`config.mk`:
```
export PLATFORM = ihp-sg13g2
export DESIGN_NAME = ldpcenc_ctl
export DESIGN_NICKNAME = d
export VERILOG_FILES = /design/src/rtl/ldpcenc_ctl.sv
export SDC_FILE = /design/constraint.sdc
export NUM_CORES = 1
export LEC_CHECK = 0
export ABC_AREA = 1
export BUFFER_PORTS_ARGS = -buffer_cell sg13g2_buf_4
export CAP_MARGIN = 20
export CORE_AREA = 20 20 165 204
export DETAILED_ROUTE_END_ITERATION = 10
export DIE_AREA = 0 0 185 224
export PLACE_DENSITY = 0.48
export SKIP_LAST_GASP = 1
export SLEW_MARGIN = 30
export SYNTH_ARGS = -nofsm -noshare
export SYNTH_HDL_FRONTEND = slang
export SYNTH_SLANG_ARGS = --single-unit
```
`constraint.sdc`:
```
create_clock -name clk -period 2.4 [get_ports clk]
set_input_delay 0.36 -clock clk [delete_from_list [all_inputs] [get_ports clk]]
set_output_delay 0.36 -clock clk [all_outputs]
set_load 0.005 [all_outputs]
```
`src/rtl/ldpcenc_ctl.sv`:
```
// Control path for a QC-LDPC encoder: accepts message words, presents them
// through a 3-deep shift register with column/word counters, then sequences parity.
module ldpcenc_ctl (
   input  logic        clk,
   input  logic        rst_n,
   input  logic        vld_in,
   input  logic        sop_in,
   input  logic [3:0]  mode_in,
   input  logic [26:0] data_in,
   output logic        rdy_in,
   output logic [1:0]  state,
   output logic [3:0]  mode,
   output logic [4:0]  cnt_sym,
   output logic [1:0]  cnt_vld,
   output logic [1:0]  cnt_vld_max,
   output logic        clr_acc,
   output logic        vld,
   output logic [26:0] data_r1,
   output logic [26:0] data_r2,
   output logic [26:0] data_r3,
   output logic        vld_out,
   output logic        sop_out,
   output logic        eop_out,
   output logic        err
);

   typedef enum logic [1:0] {S_IDLE = 2'd0, S_MSG = 2'd1, S_WAIT = 2'd2, S_PRT = 2'd3} state_t;

   function automatic logic [4:0] info_cols(input logic [1:0] rate);
      case (rate)
         2'd0:    return 5'd12;
         2'd1:    return 5'd16;
         2'd2:    return 5'd18;
         default: return 5'd20;
      endcase
   endfunction

   function automatic logic [4:0] parity_cols(input logic [1:0] rate);
      case (rate)
         2'd0:    return 5'd12;
         2'd1:    return 5'd8;
         2'd2:    return 5'd6;
         default: return 5'd4;
      endcase
   endfunction

   state_t      state_q, state_d;
   logic [3:0]  mode_q, mode_d;
   logic [4:0]  cnt_sym_q, cnt_sym_d;
   logic [1:0]  cnt_vld_q, cnt_vld_d;
   logic        clr_acc_q, clr_acc_d;
   logic        vld_q, vld_d;
   logic [26:0] data_r1_q, data_r1_d;
   logic [26:0] data_r2_q, data_r2_d;
   logic [26:0] data_r3_q, data_r3_d;
   logic        vld_out_q, vld_out_d;
   logic        sop_out_q, sop_out_d;
   logic        eop_out_q, eop_out_d;
   logic        err_q, err_d;
   logic        rdy_q, rdy_d;
   logic        done_q, done_d;
   logic        wait_q, wait_d;

   logic        accept;
   logic [1:0]  vld_max;
   logic [1:0]  vld_step;
   logic [4:0]  sym_step;

   always_comb begin
      accept  = vld_in & rdy_q;
      vld_max = mode_q[3:2];
      // Position that follows the current one: word index wraps into the column index.
      if (cnt_vld_q == vld_max) begin
         vld_step = 2'd0;
         sym_step = cnt_sym_q + 5'd1;
      end else begin
         vld_step = cnt_vld_q + 2'd1;
         sym_step = cnt_sym_q;
      end

      state_d   = state_q;
      mode_d    = mode_q;
      cnt_sym_d = cnt_sym_q;
      cnt_vld_d = cnt_vld_q;
      clr_acc_d = 1'b0;
      vld_d     = 1'b0;
      data_r1_d = data_r1_q;
      data_r2_d = data_r2_q;
      data_r3_d = data_r3_q;
      vld_out_d = vld_q | (state_q == S_PRT);
      sop_out_d = clr_acc_q;
      eop_out_d = 1'b0;
      err_d     = 1'b0;
      done_d    = done_q;
      wait_d    = wait_q;

      if (accept) begin
         data_r1_d = data_in;
         data_r2_d = data_r1_q;
         data_r3_d = data_r2_q;
      end

      case (state_q)
         S_IDLE: begin
            if (accept && sop_in) begin
               mode_d    = {(mode_in[3:2] == 2'd3) ? 2'd2 : mode_in[3:2], mode_in[1:0]};
               state_d   = S_MSG;
               cnt_sym_d = 5'd0;
               cnt_vld_d = 2'd0;
               clr_acc_d = 1'b1;
               vld_d     = 1'b1;
               done_d    = 1'b0;
            end else if (accept) begin
               err_d     = 1'b1;
               data_r1_d = data_r1_q;
               data_r2_d = data_r2_q;
               data_r3_d = data_r3_q;
            end
         end
         S_MSG: begin
            if (accept) begin
               vld_d     = 1'b1;
               err_d     = sop_in;
               cnt_sym_d = sym_step;
               cnt_vld_d = vld_step;
               done_d    = (sym_step == info_cols(mode_q[1:0]) - 5'd1) && (vld_step == vld_max);
            end else if (done_q) begin
               state_d = S_WAIT;
               wait_d  = 1'b0;
            end
         end
         S_WAIT: begin
            wait_d = 1'b1;
            if (wait_q) begin
               state_d   = S_PRT;
               cnt_sym_d = 5'd0;
               cnt_vld_d = 2'd0;
            end
         end
         default: begin
            if ((cnt_sym_q == parity_cols(mode_q[1:0]) - 5'd1) && (cnt_vld_q == vld_max)) begin
               state_d   = S_IDLE;
               eop_out_d = 1'b1;
               cnt_sym_d = 5'd0;
               cnt_vld_d = 2'd0;
            end else begin
               cnt_sym_d = sym_step;
               cnt_vld_d = vld_step;
            end
         end
      endcase

      rdy_d = (state_d == S_IDLE) | ((state_d == S_MSG) & ~done_d);
   end

   always_ff @(posedge clk or negedge rst_n) begin
      if (!rst_n) begin
         state_q   <= S_IDLE;
         mode_q    <= '0;
         cnt_sym_q <= '0;
         cnt_vld_q <= '0;
         clr_acc_q <= 1'b0;
         vld_q     <= 1'b0;
         data_r1_q <= '0;
         data_r2_q <= '0;
         data_r3_q <= '0;
         vld_out_q <= 1'b0;
         sop_out_q <= 1'b0;
         eop_out_q <= 1'b0;
         err_q     <= 1'b0;
         rdy_q     <= 1'b1;
         done_q    <= 1'b0;
         wait_q    <= 1'b0;
      end else begin
         state_q   <= state_d;
         mode_q    <= mode_d;
         cnt_sym_q <= cnt_sym_d;
         cnt_vld_q <= cnt_vld_d;
         clr_acc_q <= clr_acc_d;
         vld_q     <= vld_d;
         data_r1_q <= data_r1_d;
         data_r2_q <= data_r2_d;
         data_r3_q <= data_r3_d;
         vld_out_q <= vld_out_d;
         sop_out_q <= sop_out_d;
         eop_out_q <= eop_out_d;
         err_q     <= err_d;
         rdy_q     <= rdy_d;
         done_q    <= done_d;
         wait_q    <= wait_d;
      end
   end

   assign rdy_in      = rdy_q;
   assign state       = state_q;
   assign mode        = mode_q;
   assign cnt_sym     = cnt_sym_q;
   assign cnt_vld     = cnt_vld_q;
   assign cnt_vld_max = mode_q[3:2];
   assign clr_acc     = clr_acc_q;
   assign vld         = vld_q;
   assign data_r1     = data_r1_q;
   assign data_r2     = data_r2_q;
   assign data_r3     = data_r3_q;
   assign vld_out     = vld_out_q;
   assign sop_out     = sop_out_q;
   assign eop_out     = eop_out_q;
   assign err         = err_q;

endmodule

```
Word level (Yosys, flattened, before mapping)
Index checks and enable logic that the tools add are counted.
{ "word_totals": {"out_inout_bits": 103, "reg_bits": 103, "in_bits": 35, "wordCells": 104} }
{ "classes": {"eq_ne": 17, "add_sub_neg": 4, "muxes": 51, "bitwise_logic": 5, "n_reduce_logical": 11} }
{ "op_table": {"columns": ["op", "n"], "rows": [
  ["$mux 27", 12],
  ["$mux 5", 8],
  ["$pmux 5 s3", 2],
  ["$mux 2", 11],
  ["$pmux 2 s3", 2],
  ["$pmux 4 s3", 1],
  ["$mux 1", 11],
  ["$eq 5x5->1", 2],
  ["$ne 2x2->1 const B", 5],
  ["$sub 5x1->5 const B", 2],
  ["$eq 2x2->1 const B", 4],
  ["$pmux 1 s2", 4],
  ["$eq 2x1->1 const B", 3],
  ["$logic_not 2->1", 3],
  ["$reduce_and 3->1", 2],
  ["$add 5x1->5 const B", 1],
  ["$eq 2x2->1", 2],
  ["$logic_and 1x1->1", 3],
  ["$ne 3x3->1 const B", 1],
  ["$reduce_or 3->1", 1],
  ["$add 2x1->2 const B", 1],
  ["$and 1x1->1", 2],
  ["$or 1x1->1", 2],
  ["$reduce_and 2->1", 1],
  ["other kinds (2)", 2]
]} }

Depth between registers and ports, before layout
Gate-level depths: netlist of run 1.
{ "depth": {"ltp_word": 12, "ltp_mapped": 13, "depth_no_buf": 13} }

Least setup slack after synthesis of run 1
Ideal clock, no wire load.
{ "synth_timing": {"kind": "input port to flip-flop", "from": "input port vld_in", "to": "register data_r1_q[0], in the netlist data_r1[0]", "setup_time_ns": 0.122, "arrival_time_ns": 1.111, "required_ns": 2.278, "slack_ns": 1.167, "path_buffers": 2, "stages": 7, "cell_sequence": "nand2_1 nor2b_1 nor2b_1 nor2_1 buf_2 buf_1 mux2_1"} }
{ "synth_via": {"elab_chain_cells": 5, "elab_cells_between_ends": 7, "classes_between": "eq/ne (1); mux (4); bitwise (1); reduce/logical (1)"} }
{ "synth_rtl": {"columns": ["item", "line_no", "rtl"], "rows": [
  ["start: declaration", "6", "input logic vld_in,"],
  ["$and 1x1->1 *", "70", "accept = vld_in & rdy_q;"],
  ["$mux 27", "97", "if (accept) begin"],
  ["$mux 27", "113", "end else if (accept) begin"],
  ["$mux 27", "105", "if (accept && sop_in) begin"],
  ["$mux 27", "103", "case (state_q)"],
  ["end signal: assignment", "181", "data_r1_q <= data_r1_d;"],
  ["end: declaration", "53", "logic [26:0] data_r1_q, data_r1_d;"]
]} }
Mark *: on every way between the ends. The rest lies on a longest branch, timed or not. The select of a mux whose other input is x is not followed.
A chain may end at the register's enable or synchronous reset.

Worst setup path in the final report of run 1
{ "layout_timing": {"from": "register rdy_q, in the netlist rdy_in", "to": "register data_r1_q[18], in the netlist data_r1[18]"} }
{ "layout_via": {"elab_chain_cells": 5, "elab_cells_between_ends": 7, "classes_between": "eq/ne (1); mux (4); bitwise (1); reduce/logical (1)"} }
{ "layout_rtl": {"columns": ["item", "line_no", "rtl"], "rows": [
  ["start: declaration", "60", "logic rdy_q, rdy_d;"],
  ["start signal: assignment", "188", "rdy_q <= rdy_d;"],
  ["$and 1x1->1 *", "70", null],
  ["$mux 27", "97", null],
  ["$mux 27", "113", null],
  ["$mux 27", "105", null],
  ["$mux 27", "103", null]
]} }
Marked as above.

==> flow_summary.json, run 1 <==
{
  "status": "finished, violations left",
  "violations": "fanout limit",
  "die_width_um": 185,
  "synth_common_cells": "dfrbpq_1, inv_1, nand2_1",
  "post_cts_resized": 0,
  "synth_seq_cells": 103,
  "metal4WireLength_um": 58,
  "setup_viol": 0,
  "synth_top_area_cell": "dfrbpq_1",
  "via_count": 3192,
  "wire_per_inst_um": 29.1,
  "core_um2": 25700,
  "synth.avg_cell_area_um2": 19.3,
  "drt-pass1-iter-count": 4,
  "die_y_um": 224,
  "clock.fmax_ghz": 0.658,
  "worst_hold_slack_ps": 223,
  "slew-limit-headroom_pct": 84.5,
  "critical_path_required_ps": 2580,
  "initial_utilization_pct": 30.1,
  "fin_skew_ps": 9.09,
  "power.density_nw_per_um2": 645,
  "grt_pass1_vias": 3390,
  "rows": 47,
  "hold_buffers": 0,
  "tritoncts": "done",
  "die_area_um2": 41400,
  "gp_congestion": 0.524,
  "synth_flop_cell": "dfrbpq_1",
  "htree_levels": 4,
  "critical_path_class": "register to register",
  "max_cap_violations": 0,
  "route.detailed.drc": 0,
  "min_path_type": "register to register",
  "crit_arrival_ps": 1700,
  "drt_iter0_drc": 93,
  "grtUsageTotal_pct": 5.59,
  "static-leakage-power_nw": 1020,
  "synth_fp_nets": 435,
  "finalPower_mw": 6.89,
  "rr_worst_depth": 8,
  "vias_per_cell": 5.41,
  "hold_viol_final": 0,
  "grt.overflow.total": 0,
  "well_tap_count": 0,
  "antenna_found_initial": 0,
  "end_kind": "register",
  "tns_ps": 0,
  "tightestPinTransition_ps": 387,
  "drt-metal2-wl_um": 8900,
  "clock-sinks": 103,
  "grt_first_pass_wirelength_um": 25400,
  "drive_gt1_share_pct": 28.1,
  "path_clk_slew_ps": 30,
  "drt_wl_total_um": 17200,
  "drv_fanout": 1,
  "synth.top_cell.area_share_pct": 65.4,
  "rsz0062_at_grt": "false",
  "fin_crit_sh_pct": 63.3,
  "cp_max_fo": 8,
  "ios": 138,
  "io_buffers": 137,
  "grt_start_max_net_pins": 17,
  "clock_path_buffers": 2,
  "hold_depth": 0,
  "final_cell_area_um2": 10700,
  "clock_latency_ps": 300,
  "nets": 618,
  "postPlaceCellArea_um2": 9890,
  "syn_to_final_growth_pct": 38.4,
  "synth_cells": 400,
  "cts_setup_buffers": 0,
  "fin_crit_ps": 1520,
  "synth-seq-area-share_pct": 65.4,
  "synth_area_leaders": "dfrbpq_1, mux2_1, nand2_1, a21oi_1, o21ai_1",
  "ys.warnings.count": 1,
  "final_max_slew_viol_count": 0,
  "vdd_drop_max_mv": 15.0,
  "synth_cell_type_count": 22,
  "start_kind": "register",
  "cts_root_buf": "buf_8",
  "synth.most_common_cell": "dfrbpq_1",
  "route.metal3.wl_um": 8210,
  "netlist_area_um2": 7720,
  "drtAntennaViolNets": 0,
  "cts_made_buffers": 17,
  "n_antenna_cell": 0,
  "dp_hpwl_um": 14200
}
[per-stage QoR]
step	util [%]	worst slack (ps)	instances
after floorplan	-	1170	400
after global placement	38.5	570	564
after detailed placement	38.5	576	564
after CTS	41.6	782	590
after global routing	41.6	649	590
final	41.6	880	590
[worst max-delay path, cell delays in order, from the launching register on]
cell and delay, ps:
dfrbpq_1 170, inv_1 40, nand2_1 130, nor2b_1 110, nor2b_1 60, nor2_1 310, buf_2 210, buf_1 190
mux2_1 200
[layer usage]
metal | global-route usage (%) | part of all wire (%) | up-vias
Metal5 | 0 | 0 | -
Metal4 | 0 | 0.34 | 0
Metal3 | 9.35 | 48 | 15
Metal2 | 13.4 | 52 | 1421
Metal1 | - | - | 1756
[registers in the layout, summed over array words and instances (netlist names)]
register and cells:
data_r1 27, data_r2 27, data_r3 27, cnt_sym 5, mode 4, cnt_vld 2, state 2, clr_acc 1
done_q 1, eop_out 1, err 1, rdy_in 1, sop_out 1, vld 1, vld_out 1, wait_q 1
[cell usage in the layout, fill, tap and decap left out, types with 3 or more instances in the layout]
cell and n:
nand2_2 7, nand3_1 7, mux2_1 30, nand4_1 6, nor2b_1 4, o21ai_1 35
nor2_1 38, nand2_1 50, inv_1 60, buf_4 137, nor3_1 3, dfrbpq_1 103
xnor2_1 4, a21oi_1 36, buf_1 43, buf_16 16
[layout make-up]
type                    count  area [um^2]
repair buffers            182         2320
fillers                  1565        15000
inverters                  51          278
multi-input cells         228         2240
clock inverters             9         49.0
clock buffers              17          749
flip-flops and latches    103         5050
[cell families (layout without fill, tap and decap cells)]
kind of cell / count (synthesis) / in the layout / synth area share (%)
AND/OR/NAND/NOR: 121 / 121 / 12.6
AO/OA/AOI/OAI: 73 / 73 / 8.65
buffers and inverters: 69 / 259 / 5.57
multiplexers: 30 / 30 / 7.05
XOR/XNOR: 4 / 4 / 0.752
flip-flops: 103 / 103 / 65.4
[report_power, final]
part	internal [mW]	total (mW)	switching (mW)
Clock	1.01	1.52	0.506
Sequential	3.29	3.65	0.360
Combinational	1.03	1.72	0.696
Total	5.33	6.89	1.56
[path summary, 6_finish.rpt]
path / start / endpoint / slack [ps]
min: clr_acc$_DFF_PN0_ / sop_out$_DFF_PN0_ / 220
max in group asynchronous: rst_n / data_r2[7]$_DFFE_PN0P_ / 1500
min in group asynchronous: rst_n / mode[1]$_DFFE_PN0P_ / 270
max reg2reg: rdy_in$_DFF_PN1_ / data_r1[18]$_DFFE_PN0P_ / 880
max: rdy_in$_DFF_PN1_ / data_r1[18]$_DFFE_PN0P_ / 880
min reg2reg: clr_acc$_DFF_PN0_ / sop_out$_DFF_PN0_ / 220
(Power assumes the default switching activity.)
==> run 2: changes to the inputs <==
- ABC_AREA: 1 -> 0
- clock period: 2.4 -> 1.5 ns (I/O delays scaled with it)
==> flow_summary.json, run 2 <==
{
  "status": "finished, violations left",
  "violations": "fanout limit",
  "crit_arrival_ps": 1530,
  "grtUsageTotal_pct": 5.39,
  "drt_wl_total_um": 16600,
  "clock_latency_ps": 300,
  "static-leakage-power_nw": 1020,
  "synth_seq_cells": 103,
  "wire_per_inst_um": 33.0,
  "p_sw_mw": 2.51,
  "ys.warnings.count": 1,
  "power.density_nw_per_um2": 1090,
  "hold_buffers": 0,
  "fin_crit_ps": 1360,
  "syn_to_final_growth_pct": 39.0,
  "synth_common_cells": "dfrbpq_1, mux2_1, nand2_1",
  "synth_top_area_cell": "dfrbpq_1",
  "synth_flop_cell": "dfrbpq_1",
  "die_width_um": 185,
  "seqPwrFrac_pct": 51.8,
  "post_cts_resized": 0,
  "hold_end": "mode[1]$_DFFE_PN0P_",
  "tns_ps": 0,
  "drt_iter0_drc": 95,
  "fin_crit_sh_pct": 90.5,
  "io_buffers": 137,
  "start_kind": "register",
  "via_count": 2898,
  "drt-pass1-iter-count": 4,
  "synth_cell_type_count": 25,
  "setup_viol": 0,
  "tightestPinTransition_ps": 417,
  "cts_setup_buffers": 0,
  "switching_share_pct": 21.5,
  "crit_start": "cnt_vld[1]$_DFFE_PN0P_",
  "final_max_slew_viol_count": 0,
  "htree_levels": 4,
  "cts_root_buf": "buf_8",
  "cts_made_buffers": 17,
  "fin_skew_ps": 17.4,
  "r2r-end": "done_q$_DFF_PN0_",
  "nets": 530,
  "synth.top_cell.area_share_pct": 65.3,
  "rows": 47,
  "critical_path_class": "register to register",
  "clock.fmax_ghz": 0.737,
  "clock_path_buffers": 2,
  "max_cap_violations": 0,
  "n_antenna_cell": 0,
  "grt_pass1_vias": 3212,
  "gp_congestion": 0.530,
  "grt_first_pass_wirelength_um": 24600,
  "drive_gt1_share_pct": 32.7,
  "synth.most_common_cell": "dfrbpq_1",
  "end_kind": "register",
  "drtAntennaViolNets": 0,
  "synth.avg_cell_area_um2": 25.0,
  "final_common_cell": "buf_4",
  "route.detailed.drc": 0,
  "die_area_um2": 41400,
  "final_core_util_pct": 41.9,
  "clock-sinks": 103,
  "vdd_drop_max_mv": 7.17,
  "synth-seq-area-share_pct": 65.3,
  "rr_worst_depth": 6,
  "mostFrequentLayoutCells": "buf_4, dfrbpq_1, mux2_1",
  "regArea_um2": 5050,
  "rsz0062_at_grt": "false",
  "hold_viol_final": 0,
  "slew-limit-headroom_pct": 83.4,
  "internal-power_mw": 9.15,
  "hold_start": "mode_in[1]",
  "netlist_area_um2": 7730,
  "vias_per_cell": 5.77,
  "synth_cells": 309,
  "clockPowerShare_pct": 20.8,
  "fillers": 1524,
  "tritoncts": "done",
  "ios": 138,
  "grt_start_max_net_pins": 17,
  "core_um2": 25700,
  "multi_input_area_um2": 2490,
  "grt.overflow.total": 0,
  "initial_utilization_pct": 30.1,
  "synth_fp_nets": 344,
  "die_y_um": 224,
  "drv_fanout": 1,
  "well_tap_count": 0,
  "synth_area_leaders": "dfrbpq_1, mux2_1, nand2_1, o21ai_1, a21o_1",
  "p_comb_share_pct": 27.4,
  "cp_max_fo": 7,
  "antenna_found_initial": 0,
  "critical_path_required_ps": 1680,
  "hold_depth": 3,
  "r2r_setup_slack_ps": 140,
  "dp_hpwl_um": 13200,
  "min_path_type": "input port to register",
  "reg2reg_from": "cnt_vld[1]$_DFFE_PN0P_",
  "path_clk_slew_ps": 30
}
run 2: critical path, stage by stage, from the launching register on:
cell,delay [ps]
dfrbpq_1,250
xnor2_1,210
nand4_1,340
xnor2_1,160
nor3_1,100
o21ai_1,120
o21ai_1,50
run 2: layout make-up:
type / count / share of cell area, %
inverters: 10 / 0.507
clock buffers: 17 / 6.98
clock inverters: 9 / 0.456
flip-flops and latches: 103 / 47.0
repair buffers: 182 / 21.9
multi-input cells: 181 / 23.2
run 2: how the worst max path moves through the flow:
| stage | endpoint | cells after the start |
|---|---|---|
| global placement | rdy_in$_DFF_PN1_ | 6 |
| CTS | rdy_in$_DFF_PN1_ | 6 |
| floorplan | cnt_sym[2]$_DFFE_PN0P_ | 6 |
| global route | data_r2[14]$_DFFE_PN0P_ | 5 |
| detailed placement | rdy_in$_DFF_PN1_ | 6 |
| finish | done_q$_DFF_PN0_ | 6 |
run 2: logic make-up (layout without fill, tap and decap cells):
| kind of cell | Yosys count | count (layout) | share of synthesized area [%] |
|---|---|---|---|
| flops | 103 | 103 | 65.3 |
| buf+inv | 25 | 218 | 2.51 |
| mux | 87 | 87 | 20.4 |
| simple gates | 61 | 61 | 7.09 |
| compound gates | 26 | 26 | 3.38 |
| xor+xnor | 7 | 7 | 1.31 |
run 2: routing by layer:
| metal | vias up | track usage [%] | wire [um] |
|---|---|---|---|
| Metal1 | 1550 | - | - |
| Metal2 | 1342 | 12.3 | 8430 |
| Metal3 | 6 | 9.48 | 8100 |
| Metal4 | 0 | 0 | 23 |
| Metal5 | - | 0 | 0 |
run 2: through the flow:
step                power [mW]  hold slack [ps]  cell area [um^2]  setup slack, ps  cells
floorplan                 7.32              200              7730              383    309
global placement          9.33              204              9940              156    476
detailed placement        9.35              211              9940              146    476
CTS                       11.8             74.5             10700              132    502
global route              12.3             43.7             10700             33.9    502
finish                    11.7             97.2             10700              143    502
run 2: power groups by stage:
stage | Combinational [mW] | Clock (mW) | Sequential [mW]
3_5_place_dp | 3.25 | 0 | 6.10
4_1_cts | 3.27 | 2.49 | 6.08
3_3_place_gp | 3.24 | 0 | 6.09
2_1_floorplan | 1.40 | 0 | 5.92
6_report | 3.19 | 2.43 | 6.05
5_1_grt | 3.47 | 2.60 | 6.19
==> run 3: changes to the inputs <==
- CORE_AREA: 20 20 165 204 -> 20 20 146 180
- DIE_AREA: 0 0 185 224 -> 0 0 166 200
- PLACE_DENSITY: 0.48 -> 0.61
==> flow_summary.json, run 3 (synthesis results as in run 2) <==
{
  "status": "finished, violations left",
  "violations": "fanout limit",
  "tritoncts": "done",
  "mostFrequentLayoutCells": "buf_4, dfrbpq_1, mux2_1",
  "path_clk_slew_ps": 30,
  "hold_end": "mode[1]$_DFFE_PN0P_",
  "min_path_type": "input port to register",
  "rsz0062_at_grt": "false",
  "max_cap_violations": 0,
  "rows": 41,
  "tns_ps": 0,
  "final_cell_area_um2": 10700,
  "tightestPinTransition_ps": 414,
  "drt_wl_total_um": 15600,
  "power.density_nw_per_um2": 1080,
  "die_y_um": 200,
  "core_um2": 19500,
  "grt_start_max_net_pins": 17,
  "n_antenna_cell": 0,
  "hold_viol_final": 0,
  "cts_made_buffers": 17,
  "drt-pass1-iter-count": 4,
  "route.metal3.wl_um": 7440,
  "critical_path_class": "register to register",
  "reg2reg_from": "cnt_vld[1]$_DFFE_PN0P_",
  "die_width_um": 166,
  "finalPower_mw": 11.6,
  "dp_hpwl_um": 12600,
  "crit_start": "cnt_vld[1]$_DFFE_PN0P_",
  "io_buffers": 137,
  "hold_depth": 3,
  "cts_setup_buffers": 0,
  "syn_to_final_growth_pct": 39.0,
  "wire_per_inst_um": 31.3,
  "slowest_delay_ps": 360,
  "grt_pass1_vias": 3241,
  "clock_path_buffers": 2,
  "grt.overflow.total": 0,
  "drv_fanout": 1,
  "cp_max_fo": 7,
  "slew-limit-headroom_pct": 83.5,
  "r2r-end": "done_q$_DFF_PN0_",
  "postPlaceCellArea_um2": 9950,
  "critical_path_required_ps": 1670,
  "worstPathCellList": "xnor2_1 > nand4_1 > xnor2_1 > nor3_1 > o21ai_1 > o21ai_1",
  "fin_crit_ps": 1410,
  "htree_levels": 4,
  "drt_iter0_drc": 127,
  "worst-path-buf-inv": 0,
  "final_common_cell": "buf_4",
  "r2r_setup_slack_ps": 90,
  "rr_worst_depth": 6,
  "fin_skew_ps": 3.44,
  "path_delay_family": "simple AND/OR/NAND/NOR gates",
  "route.detailed.drc": 0,
  "setup_viol": 0,
  "via_count": 2896,
  "drive_gt1_share_pct": 34.0,
  "gp_congestion": 0.574,
  "end_kind": "register",
  "ios": 138,
  "antenna_found_initial": 0,
  "fin_crit_sh_pct": 93.8,
  "slowest_stage": "nand4_1",
  "grtUsageTotal_pct": 6.53,
  "nets": 528,
  "static-leakage-power_nw": 648,
  "clock.fmax_ghz": 0.711,
  "start_kind": "register",
  "vdd_drop_max_mv": 18.7,
  "crit_arrival_ps": 1570,
  "hold_buffers": 0,
  "vias_per_cell": 5.79,
  "clock-sinks": 103,
  "hold_start": "mode_in[1]",
  "post_cts_resized": 0,
  "cts_root_buf": "buf_8",
  "final_max_slew_viol_count": 0,
  "initial_utilization_pct": 39.7,
  "well_tap_count": 0,
  "die_area_um2": 33200,
  "metal4WireLength_um": 139,
  "clock_latency_ps": 290,
  "grt_first_pass_wirelength_um": 23900,
  "drt-metal2-wl_um": 8050,
  "drtAntennaViolNets": 0
}
run 3: per-stage QoR:
step                hold slack (ps)  std cells  util [%]  worst slack [ps]
floorplan                       200        309         -               383
global placement                200        474      51.1               223
detailed placement              201        474      51.1               137
CTS                            79.8        500      55.1               127
global route                   87.5        500      55.1              19.5
finish                         98.2        500      55.1              93.2
run 3: worst reg2reg max path: cells and delay by family (launching register included):
kind                      cells  stage delay (ps)
and+or+nand+nor               2              470
xor gates and xnor gates      2              390
DFF                           1              260
AOI/OAI and AO/OA             2              150
run 3: worst max-delay path by stage:
stage / slack, ps / endpoint / cells past startpoint
global placement: 220 / data_r1[7]$_DFFE_PN0P_ / 7
detailed placement: 140 / rdy_in$_DFF_PN1_ / 6
floorplan: 380 / cnt_sym[2]$_DFFE_PN0P_ / 6
global route: 20 / done_q$_DFF_PN0_ / 6
CTS: 130 / done_q$_DFF_PN0_ / 6
finish: 90 / done_q$_DFF_PN0_ / 6
run 3: layout make-up:
cell class                 count  area (um^2)
timing repair buffer         180         2360
clock buffer                  17          749
clock inverter                 9         49.0
fill                         988         8740
sequential                   103         5050
multi-input combinational    181         2490
inverter                      10         54.4
run 3: where the power goes:
part           total (mW)  switching (mW)  internal (mW)
registers            6.02           0.601           5.42
logic                3.21            1.08           2.13
clock network        2.41           0.797           1.61
total                11.6            2.47           9.16
run 3: layer usage:
metal,GRT usage [%],vias to the layer above,part of all wire (%)
Metal1,-,1541,-
Metal2,15.7,1320,51
Metal3,11.0,35,48
Metal4,0,0,0.89
Metal5,0,-,0
